--- src/rtl/mdu_pkg.sv ---
// Shared types and helpers for the HI/LO multiply/divide unit.
// MDU_FAST_MULT_EN (see mdu_hilo) selects a single-cycle multiplier.
package mdu_pkg;

    localparam int MDU_ITERS = 32;

    typedef enum logic [2:0] {
        OP_MULT  = 3'd0,
        OP_MULTU = 3'd1,
        OP_DIV   = 3'd2,
        OP_DIVU  = 3'd3,
        OP_MTHI  = 3'd4,
        OP_MTLO  = 3'd5
    } mdu_op_t;

    typedef logic [0:0] mdu_state_t;
    localparam mdu_state_t ST_IDLE = 1'b0;
    localparam mdu_state_t ST_RUN  = 1'b1;

    // Sign bookkeeping captured when an iterative op is accepted.
    typedef struct packed {
        logic        is_div;
        logic        neg;
        logic        rem_neg;
        logic        div0;
        logic [31:0] a;
    } mdu_ctx_t;

    function automatic logic [31:0] cneg32(input logic [31:0] x, input logic n);
        return n ? (~x + 32'd1) : x;
    endfunction

    function automatic logic [63:0] cneg64(input logic [63:0] x, input logic n);
        return n ? (~x + 64'd1) : x;
    endfunction

endpackage

--- src/rtl/mdu_div_core.sv ---
// Unsigned iterative datapath: restoring divide or shift-add multiply,
// one bit per enabled cycle. acc_nxt is the result of the current step.
module mdu_div_core
    import mdu_pkg::*;
#(
    parameter int ITERS = MDU_ITERS
) (
    input  logic        clk,
    input  logic        reset,
    input  logic        clk_enable,
    input  logic        load,
    input  logic        run,
    input  logic        is_div,
    input  logic [31:0] a_mag,
    input  logic [31:0] b_mag,
    output logic [63:0] acc_nxt,
    output logic        last
);
    localparam int CW = $clog2(ITERS + 1);

    logic [63:0]   acc_q, acc_d;
    logic [31:0]   opnd_q, opnd_d;
    logic [CW-1:0] cnt_q, cnt_d;
    logic          is_div_q, is_div_d;
    logic [32:0]   shifted;
    logic [33:0]   diff;
    logic [32:0]   sum;

    // Divide: acc = {remainder, dividend/quotient}. Multiply: acc = {high, multiplier/low}.
    always_comb begin
        shifted = acc_q[63:31];
        diff    = {1'b0, shifted} - {2'b00, opnd_q};
        sum     = {1'b0, acc_q[63:32]} + (acc_q[0] ? {1'b0, opnd_q} : 33'd0);
        if (is_div_q)
            acc_nxt = diff[33] ? {shifted[31:0], acc_q[30:0], 1'b0}
                               : {diff[31:0], acc_q[30:0], 1'b1};
        else
            acc_nxt = {sum, acc_q[31:1]};

        acc_d    = acc_q;
        opnd_d   = opnd_q;
        cnt_d    = cnt_q;
        is_div_d = is_div_q;
        if (load) begin
            acc_d    = {32'd0, is_div ? a_mag : b_mag};
            opnd_d   = is_div ? b_mag : a_mag;
            cnt_d    = '0;
            is_div_d = is_div;
        end else if (run) begin
            acc_d = acc_nxt;
            cnt_d = cnt_q + 1'b1;
        end
    end

    assign last = run && (cnt_q == CW'(ITERS - 1));

    always_ff @(posedge clk or posedge reset) begin
        if (reset) begin
            acc_q    <= '0;
            opnd_q   <= '0;
            cnt_q    <= '0;
            is_div_q <= 1'b0;
        end else if (clk_enable) begin
            acc_q    <= acc_d;
            opnd_q   <= opnd_d;
            cnt_q    <= cnt_d;
            is_div_q <= is_div_d;
        end
    end

endmodule

--- src/rtl/mdu_hilo.sv ---
// HI/LO owner: MULT/MULTU/DIV/DIVU/MTHI/MTLO with a busy interlock.
// Define MDU_FAST_MULT_EN for single-edge multiplies; otherwise they iterate.
module mdu_hilo
    import mdu_pkg::*;
#(
    parameter int ITERS = MDU_ITERS
) (
    input  logic        clk,
    input  logic        reset,
    input  logic        clk_enable,
    input  logic        start,
    input  mdu_op_t     op,
    input  logic [31:0] a,
    input  logic [31:0] b,
    output logic        busy,
    output logic [31:0] hi,
    output logic [31:0] lo
);
    mdu_state_t  state_q, state_d;
    mdu_ctx_t    ctx_q, ctx_d;
    logic [31:0] hi_q, hi_d, lo_q, lo_d;

    logic        accept, is_signed, is_div_op, is_mul_op, iter_op;
    logic [31:0] a_mag, b_mag;
    logic [63:0] acc_nxt;
    logic        last;

    assign busy      = (state_q == ST_RUN);
    assign accept    = start && !busy && clk_enable;
    assign is_signed = (op == OP_MULT) || (op == OP_DIV);
    assign is_div_op = (op == OP_DIV) || (op == OP_DIVU);
    assign is_mul_op = (op == OP_MULT) || (op == OP_MULTU);
    assign a_mag     = cneg32(a, is_signed && a[31]);
    assign b_mag     = cneg32(b, is_signed && b[31]);

`ifdef MDU_FAST_MULT_EN
    logic [63:0] fprod;
    assign fprod   = 64'(a_mag) * 64'(b_mag);
    assign iter_op = is_div_op;
`else
    assign iter_op = is_div_op || is_mul_op;
`endif

    mdu_div_core #(.ITERS(ITERS)) u_core (
        .clk        (clk),
        .reset      (reset),
        .clk_enable (clk_enable),
        .load       (accept && iter_op),
        .run        (busy),
        .is_div     (is_div_op),
        .a_mag      (a_mag),
        .b_mag      (b_mag),
        .acc_nxt    (acc_nxt),
        .last       (last)
    );

    always_comb begin
        state_d = state_q;
        ctx_d   = ctx_q;
        hi_d    = hi_q;
        lo_d    = lo_q;

        if (accept) begin
            case (op)
                OP_MTHI: hi_d = a;
                OP_MTLO: lo_d = a;
                default: begin
                    if (iter_op) begin
                        state_d       = ST_RUN;
                        ctx_d.is_div  = is_div_op;
                        ctx_d.neg     = is_signed && (a[31] ^ b[31]);
                        ctx_d.rem_neg = is_signed && a[31];
                        ctx_d.div0    = (b == 32'd0);
                        ctx_d.a       = a;
                    end
`ifdef MDU_FAST_MULT_EN
                    else if (is_mul_op)
                        {hi_d, lo_d} = cneg64(fprod, is_signed && (a[31] ^ b[31]));
`endif
                end
            endcase
        end

        // Both halves commit together on the final step; nothing leaks mid-run.
        if (last) begin
            state_d = ST_IDLE;
            if (!ctx_q.is_div) begin
                {hi_d, lo_d} = cneg64(acc_nxt, ctx_q.neg);
            end else if (ctx_q.div0) begin
                hi_d = ctx_q.a;
                lo_d = 32'hFFFF_FFFF;
            end else begin
                hi_d = cneg32(acc_nxt[63:32], ctx_q.rem_neg);
                lo_d = cneg32(acc_nxt[31:0], ctx_q.neg);
            end
        end
    end

    always_ff @(posedge clk or posedge reset) begin
        if (reset) begin
            state_q <= ST_IDLE;
            ctx_q   <= '0;
            hi_q    <= '0;
            lo_q    <= '0;
        end else if (clk_enable) begin
            state_q <= state_d;
            ctx_q   <= ctx_d;
            hi_q    <= hi_d;
            lo_q    <= lo_d;
        end
    end

    assign hi = hi_q;
    assign lo = lo_q;

endmodule

--- config.mk ---
export PLATFORM = asap7
export DESIGN_NAME = mdu_hilo
export DESIGN_NICKNAME = d
export VERILOG_FILES = /design/src/rtl/mdu_pkg.sv /design/src/rtl/mdu_div_core.sv /design/src/rtl/mdu_hilo.sv
export SDC_FILE = /design/constraint.sdc
export NUM_CORES = 1
export LEC_CHECK = 0
export BUFFER_PORTS_ARGS = -buffer_cell BUFx4_ASAP7_75t_R
export CAP_MARGIN = 20
export CORE_UTILIZATION = 55
export CORNER = WC
export DETAILED_ROUTE_END_ITERATION = 10
export PLACE_DENSITY = 0.83
export SETUP_SLACK_MARGIN = 15.0
export SLEW_MARGIN = 25
export SYNTH_ARGS = -nofsm -noshare
export SYNTH_HDL_FRONTEND = slang
export SYNTH_SLANG_ARGS = --single-unit
--- constraint.sdc ---
# times in ps, capacitances in fF
create_clock -name clk -period 1600 [get_ports clk]
set_input_delay 0 -clock clk [delete_from_list [all_inputs] [get_ports clk]]
set_output_delay 0 -clock clk [all_outputs]
set_load 1 [all_outputs]
* Word-level counts from Yosys, hierarchy flattened *
Cells that the tools add are included.

operators by class
  equal/unequal tests = 7
  add/sub/neg operators = 8
  mux-type cells = 28
  bitwise gates (word level) = 7
  reductions and logical operators = 26

operators with widths
  kind                     number
  $mux W32                 17
  $mux W64                 5
  $add A32 B1 Y32 const B  4
  $not A32 Y32             4
  $add A64 B1 Y64 const B  1
  $not A64 Y64             1
  $sub A33 B32 Y34         1
  $add A32 B33 Y33         1
  $logic_not A32 Y1        1
  $mux W6                  2
  $reduce_bool A2 Y1       5
  $reduce_and A4 Y1        2
  $logic_and A1 B1 Y1      7
  $add A6 B1 Y6 const B    1
  $eq A3 B2 Y1 const B     2
  $eq A3 B3 Y1 const B     2
  $eq A6 B5 Y1 const B     1
  $reduce_and A3 Y1        2
  $logic_or A1 B1 Y1       4
  $mux W1                  4
  $reduce_and A2 Y1        2
  $eq A3 B1 Y1 const B     1
  $logic_not A3 Y1         1
  $ne A2 B1 Y1 const B     1
  other kinds (4)          4

word-level totals
  logic and storage cells = 88
  input bits = 71
  register bits = 204

* Longest topological paths before layout *
Gate-level depths: netlist of the first run.

  depth in word-level cells = 9
  depth in mapped cells = 26

* By module *
From an unflattened synthesis of the first run, not the netlist that was laid out.

unflattened totals
  cells, all modules = 2788
  area total of the unflattened synthesis = 340.924 um^2

modules (own cells, without submodules)
  module        seq. area each (um^2)  area an instance (um^2)  instances  cells an instance
  mdu_div_core  39.045                 196.947                  1          1627
  mdu_hilo      38.287                 143.978                  1          1161

* Least setup slack after synthesis of the first run *
OpenSTA, ideal clock, no wires.

  path kind = flip-flop to flip-flop
  start = register u_core.acc_q[0]
  end = register hi_q[31] (netlist: hi[31])
  period minus slack after synthesis = 1319.1 ps
  library setup time = 35.0 ps
  arrival time = 1284.1 ps
  buffers on the path = 9
  stages on the path, launching flop included = 26
  slack = 280.9 ps
  cell sequence = DFFASRHQNx1 -> BUFx6f -> BUFx3 -> BUFx3 -> BUFx3 -> BUFx3 -> BUFx3 -> BUFx2 -> OR2x2 -> FAx1 -> INVx1 -> OR3x1 -> AO31x2 -> OA211x2 -> BUFx2 -> OA221x2 -> OA21x2 -> OA211x2 -> XOR2x2 -> AO221x1 -> BUFx2 -> AND4x1 -> AND4x1 -> OA211x2 -> OA31x2 -> OA31x2

on the way
  longest elaborated chain between the ends = 9

RTL lines
  element                   line                source
  start: declaration        mdu_div_core.sv:21  logic [63:0] acc_q, acc_d;
  start signal: assignment  mdu_div_core.sv:59  acc_q <= '0;
  start signal: assignment  mdu_div_core.sv:64  acc_q <= acc_d;
  $mux W32                  mdu_div_core.sv:33  sum = {1'b0, acc_q[63:32]} + (acc_q[0] ? {1'b0, opnd_q} : 33'd0);
  $add A32 B33 Y33          mdu_div_core.sv:33
  $mux W64 (*)              mdu_div_core.sv:34  if (is_div_q)
  $not A32 Y32              mdu_pkg.sv:30       return n ? (~x + 32'd1) : x;
  $add A32 B1 Y32           mdu_pkg.sv:30
  $mux W32                  mdu_pkg.sv:30
  $mux W32                  mdu_hilo.sv:89      end else if (ctx_q.div0) begin
  $mux W32 (*)              mdu_hilo.sv:87      if (!ctx_q.is_div) begin
  $mux W32 (*)              mdu_hilo.sv:85      if (last) begin
  end signal: assignment    mdu_hilo.sv:108     hi_q <= hi_d;
  end: declaration          mdu_hilo.sv:21      logic [31:0] hi_q, hi_d, lo_q, lo_d;

Every way passes the cells marked *; elsewhere a longest branch is shown, timed or not.
A chain may end at the register's enable or synchronous reset.

* Worst setup path in the final report of the first run *
  start = register u_core.acc_q[56]
  end = register hi_q[23] (netlist: hi[23])

on the way
  longest elaborated chain between the ends = 9

RTL lines
  element           line                source
  $sub A33 B32 Y34  mdu_div_core.sv:32  diff = {1'b0, shifted} - {2'b00, opnd_q};
  $mux W64          mdu_div_core.sv:35  acc_nxt = diff[33] ? {shifted[31:0], acc_q[30:0], 1'b0}
  $mux W64 (*)      mdu_div_core.sv:34
  $not A32 Y32      mdu_pkg.sv:30
  $add A32 B1 Y32   mdu_pkg.sv:30
  $mux W32          mdu_pkg.sv:30
  $mux W32          mdu_hilo.sv:89
  $mux W32 (*)      mdu_hilo.sv:87
  $mux W32 (*)      mdu_hilo.sv:85

Marked as above.

==> results of run 1 <==
[layer usage]
metal,global-route usage,up-vias,share of wire
M1,-,10591,-
M2,0.372,16516,0.28
M3,0.339,3491,0.48
M4,0.0767,395,0.20
M5,0.0386,23,0.041
M6,0.00177,2,0.0023
M7,0.000830,-,0.00037
[cell type report]
type | count | share of cell area
Multi-Input combinational cell | 2198 | 0.643
Sequential cell | 203 | 0.199
Timing Repair Buffer | 334 | 0.0801
Tie cell | 203 | 0.0230
Inverter | 188 | 0.0215
Tap cell | 233 | 0.0176
Clock buffer | 21 | 0.0137
Clock inverter | 4 | 0.00177
[per-stage QoR]
| stage | setup slack [ps] | std cells | power (uW) | hold WS, ps |
|---|---|---|---|---|
| after global placement | 457 | 3196 | 1460 | 58.7 |
| after global routing | 386 | 3384 | 1670 | 0.214 |
| after detailed placement | 444 | 3199 | 1480 | 60.2 |
| after floorplan | 281 | 3047 | 1320 | 11.9 |
| after CTS | 433 | 3367 | 1590 | 0.547 |
| final | 401 | 3384 | 1640 | 4.70 |
[worst min-delay path: stages]
cell,delay (ps)
BUFx2_ASAP7_75t_R,24
BUFx4_ASAP7_75t_R,47
OA211x2_ASAP7_75t_R,51
AO21x1_ASAP7_75t_R,28
[state kept, by name, indices dropped and copies added (netlist names)]
name / cells
u_core.acc_q: 64
ctx_q: 36
hi: 32
lo: 32
u_core.opnd_q: 32
u_core.cnt_q: 6
busy: 1
[power by group through the flow]
stage | Clock [uW] | Sequential (uW) | Combinational (uW)
2_1_floorplan | 0 | 241 | 1080
3_3_place_gp | 0 | 300 | 1160
3_5_place_dp | 0 | 302 | 1170
4_1_cts | 102 | 300 | 1190
5_1_grt | 106 | 306 | 1260
6_report | 104 | 303 | 1230
[repair_timing]
action,in CTS,in global routing
endpoints found under the setup margin,0,0
hold endpoints to repair,163,2
hold buffers,143,2
[logic make-up (layout without fill, tap and decap cells)]
family          count (synthesis)  after routing  share of synthesized area
other cells                     1            203                   0.000124
compound gates                967            967                      0.327
buf+inv                       443            547                     0.0788
simple gates                  959            959                      0.255
fa+ha+maj                      37             37                     0.0141
xor+xnor                      235            235                      0.107
flops                         203            203                      0.218
[worst paths after layout]
| path | startpoint | end | cells after the start |
|---|---|---|---|
| worst max-delay path | u_core.acc_q[56] | hi[23] | 15 |
| worst min-delay path | a[25] | lo[25] | 4 |
| worst max register to register | u_core.acc_q[56] | hi[23] | 15 |
| worst min register to register | lo[23] | lo[23] | 1 |
| max in group asynchronous | reset | u_core.opnd_q[5] | 8 |
| min in group asynchronous | reset | u_core.opnd_q[13] | 6 |
[layout by cell type (no fill, tap or decap), drive strengths merged, types with 26 or more instances in the layout]
cell type	n
AND2	196
AND3	126
AND4	56
AO21	290
AO22	30
AO31	26
AO32	44
AOI21	64
AOI211	30
BUF	355
DFFASRHQN	203
INV	191
MAJ	35
NAND2	163
NOR2	90
OA21	135
OA211	128
OAI21	82
OR2	76
OR3	126
OR4	49
TIEHI	203
XNOR2	198
XOR2	37
==> out/qor.txt, run 1 <==
===========================================================================================
Outcome                                                                        finished clean
M3 wire length                                                                 5220 microns
GRT overflow                                                                              0
Clock root buffer master                                                       BUFx8_ASAP7_75t_R
Standard cell core area                                                           636 sq um
Internal power                                                                       860 uW
Seq/Total Area, Yosys                                                                 0.218
Via count of the first global-routing pass                                            26643
Share of power burned in combinational logic                                          0.752
Setup Total Neg Slack                                                                  0 ps
Final Wtd Congestion                                                                  0.672
Drt pass-1 iters                                                                          4
R2R setup slack                                                                      401 ps
Top cell types by occurrence after synthesis                                   AO21x1_ASAP7_75t_R (290), BUFx2_ASAP7_75t_R (210), DFFASRHQNx1_ASAP7_75t_R (203)
Final-report max-slew violation count                                                     0
Routed WL                                                                      10900 microns
Dominant cells by area after synthesis                                         DFFASRHQNx1_ASAP7_75t_R (22%), XNOR2x2_ASAP7_75t_R (8.8%), AO21x1_ASAP7_75t_R (7.2%)
Area used by sequential logic in the layout                                      77.0 sq um
Max H-tree Level                                                                          1
Static power due to leakage                                                         4.08 uW
Setup Buffers After CTS                                                                   0
# rows                                                                                   93
Total via count after detailed routing                                                31018
Max Cap Viol                                                                              0
Arrival time worst endpoint                                                         1289 ps
Cell chain of the critical path                                                INVx1, AO22x1, AO32x1, NAND2x2, AND3x1, NAND2x2, AO222x2, NOR3x1, AND5x1, BUFx2, AND3x1, AND4x1, OA33x2, AND4x1, OA21x2
Sequential fraction of design power                                                   0.185
Cell area after synthesis                                                         354 sq um
Kind of cell adding the most delay to the critical path                        simple AND/OR/NAND/NOR gates
Height of the die                                                              27.4 microns
Number of buffer and inverter instances along the worst setup path                        2
Number of design-rule violations left by the first detailed-router iteration           1083
Final number of setup-violating endpoints                                                 0
Clock slew at reported path FFs                                                       25 ps
Floorplan die area                                                                748 sq um
Horizontal extent of the die                                                   27.4 microns
I/O Buffers                                                                             135
Final layout net count                                                                 3216
Worst clock skew on the final layout                                                15.1 ps
Number of filler instances in the final layout                                         3017
Effective utilization at floorplan                                                    0.556
Total number of yosys warnings                                                            1
Category of the worst setup path launch point                                     flip-flop
Delay contributed by the slowest stage of the critical path                          148 ps
Switching power as a share of total power                                             0.472
Cell count after synthesis                                                             2845
Post-synthesis cell type with the largest combined area                        DFFASRHQNx1_ASAP7_75t_R
Kind of end point of the critical path                                            flip-flop
Clock tree from TritonCTS                                                             built
Maximum buffer depth of the clock tree                                                    3
Switching pwr                                                                        774 uW
Cell variety after synth                                                                 53
Transition time at the pin with the least slew margin                                274 ps
Remaining antenna violation count                                                         0
Routed vias/inst                                                                       9.17
Summed area of non-filler cells in the final layout                               387 sq um
IR Drop Worst-Case VDD                                                              1.73 mV
Critical Setup Path Class                                                      flip-flop to flip-flop
Unrepaired setup endpoints after global routing                                          no
Placed instance area                                                              367 sq um
Clock Sink Count                                                                        203
Post-DR wirelength/cell                                                        3.23 microns
Clock group share of total power                                                      0.063
Detailed-placement wirelength estimate                                         8210 microns
Worst min-delay path class                                                     input port to flip-flop
Share of layout cells above drive strength 1                                          0.405
Count of final hold-check violations                                                      0
M4 wire length                                                                 2180 microns
Standard cell with the maximum stage delay on the critical path                DFFASRHQNx1_ASAP7_75t_R
Area occupied by multi-input gates                                                249 sq um
Overall routing resource usage                                                        0.169
Maximum fanout along the worst path                                                      17
Critical path required time                                                         1690 ps
Ys flop type                                                                   DFFASRHQNx1_ASAP7_75t_R
First-pass GRT wire length                                                     15700 microns
Insertion delay to the later sink of the worst-skew pair                             125 ps
M2 wire length                                                                 3040 microns
Residual DRC                                                                              0
Ports placed on the boundary                                                            136
Fraction of post-synthesis cell area in the top cell type by area                     0.218
Total clock buffers created by CTS                                                       15
Layout area overhead                                                                  9.35%
Post-synthesis sequential element count                                                 203
Total power per unit cell area                                                 4240 mW/mm^2
Max-Slew Margin vs Limit                                                              0.145
Top achievable clock speed                                                          834 MHz
Mean post-synth cell area                                                       0.124 sq um
Share of the core filled with cells                                                   0.608
FFs w/ async S/R, synth                                                                1.00
ANT cells                                                                                 0
Period utilisation layout                                                             0.749
Clock period minus worst slack                                                      1199 ps
Largest net degree at the start of global routing                                        84
Most frequent cell after synthesis                                             AO21x1_ASAP7_75t_R
===========================================================================================
Power figures use the tool's default switching activity.
==> inputs of run 2 (changes only) <==
--- a/config.mk
+++ b/config.mk
@@ -10,7 +10,7 @@
 export CORE_UTILIZATION = 55
 export CORNER = WC
 export DETAILED_ROUTE_END_ITERATION = 10
-export PLACE_DENSITY = 0.83
+export PLACE_DENSITY = 0.86
 export SETUP_SLACK_MARGIN = 15.0
 export SLEW_MARGIN = 25
 export SYNTH_ARGS = -nofsm -noshare
==> constraint.sdc (replaced) <==
# times in ps, capacitances in fF
create_clock -name clk -period 960 [get_ports clk]
set_input_delay 0 -clock clk [delete_from_list [all_inputs] [get_ports clk]]
set_output_delay 0 -clock clk [all_outputs]
set_load 1 [all_outputs]
==> out/qor.txt, run 2 (synthesized netlist as in run 1, its figures left out) <==
===========================================================================================
Remaining antenna violation count                                                         0
Final number of setup-violating endpoints                                                14
Total via count after detailed routing                                                32928
Final layout net count                                                                 3521
Unrepaired setup endpoints after global routing                                         yes
Destination of the worst register-to-register timing path                            hi[30]
First-pass GRT wire length                                                     16600 microns
Post-placement setup slack                                                         -28.1 ps
Clock root buffer master                                                       BUFx8_ASAP7_75t_R
Largest net degree at the start of global routing                                        84
# rows                                                                                   93
Total power                                                                         3010 uW
Most used cells in the layout excluding fill and tap cells                     BUFx2_ASAP7_75t_R (408), AO21x1_ASAP7_75t_R (287), DFFASRHQNx1_ASAP7_75t_R (203), TIEHIx1_ASAP7_75t_R (203), XNOR2x2_ASAP7_75t_R (194)
Total power per unit cell area                                                 7300 mW/mm^2
Insertion delay to the later sink of the worst-skew pair                             123 ps
Kind of cell adding the most delay to the critical path                        simple AND/OR/NAND/NOR gates
Category of the worst setup path launch point                                     flip-flop
Residual DRC                                                                              0
M2 demand-to-capacity share in global routing                                         0.382
Routed vias/inst                                                                       8.93
Global routing M3 resource utilization                                                0.361
Post-DR wirelength/cell                                                        3.15 microns
Height of the die                                                              27.4 microns
Maximum fanout along the worst path                                                      21
Worst clock skew on the final layout                                                11.3 ps
Effective utilization at floorplan                                                    0.556
Share of layout cells above drive strength 1                                          0.469
Arrival time worst endpoint                                                         1063 ps
Worst min-delay path class                                                     input port to asynchronous set/reset pin
Kind of end point of the critical path                                            flip-flop
Count of final hold-check violations                                                      0
Final-report max-slew violation count                                                     0
M4 wire length                                                                 2500 microns
Routed WL                                                                      11600 microns
ANT cells                                                                                 0
Total clock buffers created by CTS                                                       15
Outcome                                                                        complete, but fails checks
Number of design-rule violations left by the first detailed-router iteration            972
Transition time at the pin with the least slew margin                                249 ps
Critical R2R Launch                                                            u_core.acc_q[0]
Number of buffer and inverter instances along the worst setup path                        4
Number of filler instances in the final layout                                         2768
Critical Setup Path Class                                                      flip-flop to flip-flop
Detailed-placement wirelength estimate                                         8740 microns
Floorplan die area                                                                748 sq um
Final Wtd Congestion                                                                  0.676
Clock slew at reported path FFs                                                       24 ps
Drt pass-1 iters                                                                          4
Delay contributed by the slowest stage of the critical path                           94 ps
Via count of the first global-routing pass                                            28609
Layout area overhead                                                                  16.9%
Clock period minus worst slack                                                       976 ps
Maximum buffer depth of the clock tree                                                    3
Setup slack after layout                                                           -15.8 ps
M4 usage                                                                             0.0862
Cell chain of the critical path                                                BUFx3, BUFx10, BUFx2, OR4x1, AO33x2, OR3x1, OA221x2, OA211x2, AO21x1, OR4x1, BUFx3, NOR2x1, AND4x1, AND4x2, AO211x2, OA21x2, AO31x2
R2R setup slack                                                                      -16 ps
Biggest registers after layout                                                 u_core.acc_q: 64 flops, ctx_q: 36 flops
Standard cell core area                                                           636 sq um
Leading cell type in the layout, fill and taps excluded                        BUFx2_ASAP7_75t_R
Startpoint of the worst setup timing path                                      u_core.acc_q[0]
Number of flip-flops under the largest register name                                     64
Number of cells on the worst reg-to-reg path                                             17
Period utilisation layout                                                              1.02
Critical path required time                                                         1047 ps
Clock tree from TritonCTS                                                             built
Max H-tree Level                                                                          1
Horizontal extent of the die                                                   27.4 microns
Top achievable clock speed                                                         1020 MHz
Max Cap Viol                                                                              0
Static power due to leakage                                                         4.60 uW
Standard cell with the maximum stage delay on the critical path                DFFASRHQNx1_ASAP7_75t_R
IR Drop Worst-Case VDD                                                              3.75 mV
Overall routing resource usage                                                        0.179
Ports placed on the boundary                                                            136
Register name with the most flops                                              u_core.acc_q
Max-Slew Margin vs Limit                                                              0.221
M3 wire length                                                                 5560 microns
Clock Sink Count                                                                        203
M2 wire length                                                                 2980 microns
Layer carrying the most global-route usage                                               M2
GRT overflow                                                                              0
I/O Buffers                                                                             135
Failing checks                                                                 setup timing
===========================================================================================
-- run 2: changes by cell type in the layout (fill, tap and decap cells not counted), sizes merged --
cell | before | now
AND5 | 14 | 15
BUF | 355 | 656
CKINVDC | 1 | 2
INV | 191 | 192
-- run 2: through the flow --
stage / util / instances / hold slack, ps / setup TNS (ps) / cell area [sq um]
final: 0.650 / 3688 / 3.18 / -111 / 413
after global routing: 0.650 / 3688 / 0.932 / -371 / 413
after CTS: 0.642 / 3658 / 0.244 / -15.2 / 408
after detailed placement: 0.612 / 3475 / 51.2 / -50.0 / 389
after global placement: 0.611 / 3473 / 51.8 / -21.1 / 389
after floorplan: - / 3047 / 11.9 / -4219 / 365
-- run 2: how the worst max path moves through the flow --
stage          cells after the start     end  slack [ps]
2_1_floorplan                     25  hi[31]        -222
3_5_place_dp                      17  hi[31]         -28
4_1_cts                           17  hi[31]          -7
5_1_grt                           20  hi[19]         -30
6_report                          17  hi[30]         -16
3_3_place_gp                      17  hi[31]         -21
-- run 2: area by class of cell --
cell class,count,area (sq um),area share
Clock buffer,18,4.93,0.0119
Multi-Input combinational cell,2199,251,0.608
Tap cell,233,6.79,0.0164
Clock inverter,6,1.06,0.00258
Tie cell,203,8.88,0.0215
Timing Repair Buffer,638,54.8,0.133
Inverter,188,8.38,0.0203
Sequential cell,203,77.0,0.186
-- run 2: power breakdown --
part | leakage, uW | total, uW | switching, uW | internal (uW)
registers | 0.490 | 425 | 86.9 | 337
clock network | 0.117 | 170 | 82.2 | 87.5
logic | 4.00 | 2420 | 1220 | 1190
-- run 2: metal layers --
metal	up-vias	part of all wire
M1	11202	-
M2	17138	0.26
M3	4021	0.48
M4	532	0.22
M5	33	0.045
M6	2	0.0037
M7	-	0.00069
-- run 2: worst register-to-register path: stages (launching register included) --
cell,delay (ps)
DFFASRHQNx1_ASAP7_75t_R,94
BUFx3_ASAP7_75t_R,39
BUFx10_ASAP7_75t_R,44
BUFx2_ASAP7_75t_R,62
OR4x1_ASAP7_75t_R,68
AO33x2_ASAP7_75t_R,66
OR3x1_ASAP7_75t_R,49
OA221x2_ASAP7_75t_R,63
OA211x2_ASAP7_75t_R,54
AO21x1_ASAP7_75t_R,35
OR4x1_ASAP7_75t_R,67
BUFx3_ASAP7_75t_R,41
NOR2x1_ASAP7_75t_R,22
AND4x1_ASAP7_75t_R,59
AND4x2_ASAP7_75t_R,69
AO211x2_ASAP7_75t_R,46
OA21x2_ASAP7_75t_R,33
AO31x2_ASAP7_75t_R,30
-- run 2: repair_timing --
action / CTS / global route
setup buffers: 15 / 24
pin swaps: 35 / 48
hold buffers: 143 / 1
endpoints found under the setup margin: 22 / 27
gates cloned: 1 / 0
hold endpoints to repair: 223 / 1
resized for setup: 43 / 47
==> inputs of run 3 (changes only) <==
--- a/config.mk
+++ b/config.mk
@@ -10,9 +10,11 @@
 export CORE_UTILIZATION = 55
 export CORNER = WC
 export DETAILED_ROUTE_END_ITERATION = 10
-export PLACE_DENSITY = 0.86
+export PLACE_DENSITY = 0.83
 export SETUP_SLACK_MARGIN = 15.0
 export SLEW_MARGIN = 25
 export SYNTH_ARGS = -nofsm -noshare
 export SYNTH_HDL_FRONTEND = slang
+export SYNTH_HIERARCHICAL = 1
+export SYNTH_MINIMUM_KEEP_SIZE = 0
 export SYNTH_SLANG_ARGS = --single-unit
==> constraint.sdc (replaced) <==
# times in ps, capacitances in fF
create_clock -name clk -period 1190 [get_ports clk]
set_input_delay 0 -clock clk [delete_from_list [all_inputs] [get_ports clk]]
set_output_delay 0 -clock clk [all_outputs]
set_load 1 [all_outputs]
==> out/qor.txt, run 3 <==
=====================================================================================================
Worst min-delay path class                                                               input port to flip-flop
Post-synthesis sequential element count                                                           204
Max H-tree Level                                                                                    1
Post_cts resized                                                                                    0
Layout area overhead                                                                            10.4%
Share of layout cells above drive strength 1                                                    0.430
Ports placed on the boundary                                                                      136
Clock root buffer master                                                                 BUFx8_ASAP7_75t_R
Remaining antenna violation count                                                                   0
Area share of xor/xnor cells in the synthesized design                                          0.129
Count of final hold-check violations                                                                0
Worst clock skew on the final layout                                                          12.6 ps
Clock tree from TritonCTS                                                                       built
Maximum fanout along the worst path                                                                 6
Total via count after detailed routing                                                          29893
I/O Buffers                                                                                       135
Leading cell type in the layout, fill and taps excluded                                  AO21x1_ASAP7_75t_R
Final number of setup-violating endpoints                                                           0
R2R setup slack                                                                                 45 ps
Number of flip-flops under the largest register name                                               64
Critical R2R Launch                                                                      u_core/opnd_q[0]
Fraction of post-synthesis cell area in the top cell type by area                               0.227
Arrival time worst endpoint                                                                   1229 ps
Category of the worst setup path launch point                                               flip-flop
IR Drop Worst-Case VDD                                                                        2.13 mV
Number of filler instances in the final layout                                                   2847
Maximum buffer depth of the clock tree                                                              3
First-pass GRT wire length                                                               15000 microns
Max-Slew Margin vs Limit                                                                        0.227
Insertion delay to the later sink of the worst-skew pair                                       123 ps
Area share of and/or/nand/nor cells after synthesis                                             0.266
Clock period minus worst slack                                                                1145 ps
Final layout net count                                                                           3223
GRT overflow                                                                                        0
Effective utilization at floorplan                                                              0.559
Ys flop type                                                                             DFFASRHQNx1_ASAP7_75t_R
Kind of cell adding the most delay to the critical path                                  simple AND/OR/NAND/NOR gates
Via count of the first global-routing pass                                                      25983
Biggest registers after layout                                                           u_core/acc_q: 64 flops, ctx_q: 36 flops
Max Cap Viol                                                                                        0
Height of the die                                                                        26.9 microns
FFs w/ async S/R, synth                                                                          1.00
Drt pass-1 iters                                                                                    7
Period utilisation layout                                                                       0.962
Post-synthesis cell type with the largest combined area                                  DFFASRHQNx1_ASAP7_75t_R
Final Wtd Congestion                                                                            0.667
Register name with the most flops                                                        u_core/acc_q
Worst setup path endpoint                                                                      hi[31]
Most used cells in the layout excluding fill and tap cells                               AO21x1_ASAP7_75t_R (248), AND2x2_ASAP7_75t_R (232), INVx1_ASAP7_75t_R (218)
Dominant cells by area after synthesis                                                   DFFASRHQNx1_ASAP7_75t_R (23%), XNOR2x2_ASAP7_75t_R (9.2%), AO21x1_ASAP7_75t_R (6.4%)
Standard cell with the maximum stage delay on the critical path                          DFFASRHQNx1_ASAP7_75t_R
Standard cell core area                                                                     610 sq um
Destination of the worst register-to-register timing path                                      hi[31]
Compound-Gate Fraction of Synth Area                                                            0.285
Most frequent cell after synthesis                                                       AO21x1_ASAP7_75t_R
Outcome                                                                                  finished clean
Post-synthesis share of cell area spent on full adders, half adders and majority gates         0.0120
Critical Setup Path Class                                                                flip-flop to flip-flop
Overall routing resource usage                                                                  0.163
Delay contributed by the slowest stage of the critical path                                    105 ps
Largest net degree at the start of global routing                                                  96
Detailed-placement wirelength estimate                                                   7620 microns
Cell count after synthesis                                                                       2788
Post-DR wirelength/cell                                                                  3.07 microns
Static power due to leakage                                                                   4.18 uW
Clock slew at reported path FFs                                                                 23 ps
Combinational family with the most area after synthesis                                  compound AO/OA/AOI/OAI gates
Residual DRC                                                                                        0
Mean post-synth cell area                                                                 0.122 sq um
Area occupied by multi-input gates                                                          236 sq um
Total number of yosys warnings                                                                     33
Top achievable clock speed                                                                    873 MHz
Number of logic stages on the critical path including buffering                                    20
Seq/Total Area, Yosys                                                                           0.227
Number of design-rule violations left by the first detailed-router iteration                      921
Cell variety after synth                                                                           56
Final-report max-slew violation count                                                               0
Number of cells on the worst reg-to-reg path                                                       20
# rows                                                                                             91
Unrepaired setup endpoints after global routing                                                    no
Number of buffer and inverter instances along the worst setup path                                  3
Min Hold Slack                                                                                4.72 ps
Cell area after synthesis                                                                   341 sq um
Setup Total Neg Slack                                                                            0 ps
Top cell types by occurrence after synthesis                                             AO21x1_ASAP7_75t_R (250), AND2x2_ASAP7_75t_R (232), INVx1_ASAP7_75t_R (226)
Total clock buffers created by CTS                                                                 15
Critical path required time                                                                   1274 ps
Routed WL                                                                                10200 microns
Clock Sink Count                                                                                  204
Startpoint of the worst setup timing path                                                u_core/opnd_q[0]
Floorplan die area                                                                          723 sq um
Kind of end point of the critical path                                                      flip-flop
Area used by sequential logic in the layout                                                77.3 sq um
Transition time at the pin with the least slew margin                                          247 ps
Total power per unit cell area                                                           5190 mW/mm^2
Horizontal extent of the die                                                             26.9 microns
Cell chain of the critical path                                                          INVx1, AND2x2, FAx1, INVx1, MAJx2, AO211x2, AO33x2, OR5x1, AO21x1, AND3x1, OR4x1, AND3x1, AO21x1, OR4x1, OR4x1, OR3x1, OA211x2, INVx1, AND3x1, AO221x1
Routed vias/inst                                                                                 8.95
ANT cells                                                                                           0
=====================================================================================================
run 3: kinds of logic after synthesis:
| kind of cell | Yosys count |
|---|---|
| AOI/OAI and AO/OA | 848 |
| xor gates and xnor gates | 272 |
| adders and majority gates | 30 |
| buffers and inverters | 448 |
| DFF | 204 |
| other | 2 |
| and+or+nand+nor | 984 |
run 3: worst min-delay path by stage:
stage,startpoint,to,slack [ps],cells after the start
after CTS,b[31],ctx_q[32],0.4,6
final,b[31],ctx_q[32],5,6
after global routing,a[17],hi[17],0.02,5
after global placement,reset,lo[16],51,2
after floorplan,a[5],ctx_q[5],7,2
after detailed placement,reset,lo[16],51,2
run 3: through the flow:
stage	util	setup WS, ps	area, sq um	instances	total power, uW
global route	0.617	30.6	376	3339	1990
finish	0.617	44.7	376	3339	1950
CTS	0.613	63.3	374	3328	1910
floorplan	-	18.8	350	2990	1560
detailed placement	0.588	70.5	359	3176	1760
global placement	0.587	72.5	358	3172	1740
run 3: metal layers:
metal	wire length (microns)	track usage	part of all wire	vias to the layer above
M1	-	-	-	10221
M2	2920	0.362	0.29	15947
M3	5070	0.341	0.50	3310
M4	1810	0.0497	0.18	401
M5	434	0.0421	0.042	12
M6	8	0	0.00078	2
M7	0	0	0	-
run 3: cell type report:
| type | count | area share |
|---|---|---|
| timing repair buffer | 358 | 0.0866 |
| sequential | 204 | 0.205 |
| tie | 204 | 0.0237 |
| tap | 182 | 0.0141 |
| clock buffer | 19 | 0.0136 |
| inverter | 233 | 0.0279 |
| multi-input combinational | 2134 | 0.627 |
| clock inverter | 5 | 0.00201 |
run 3: worst reg2reg max path, delay by kind of cell (launching register included):
| family | cells | stage delay, ps |
|---|---|---|
| buffers and inverters | 3 | 82 |
| AO/OA/AOI/OAI | 6 | 327 |
| adder cells (fa/ha/maj) | 2 | 96 |
| flip-flops | 1 | 104 |
| AND/OR/NAND/NOR | 9 | 500 |
run 3: power breakdown:
part           internal (uW)  switching (uW)
registers                272            83.2
logic                    720             736
clock network           72.4            65.2
total                   1060             885
run 3: repair_timing:
item | 4_1_cts | 5_1_grt
hold buffers | 128 | 1
hold endpoints to repair | 176 | 3
setup buffers | 0 | 0
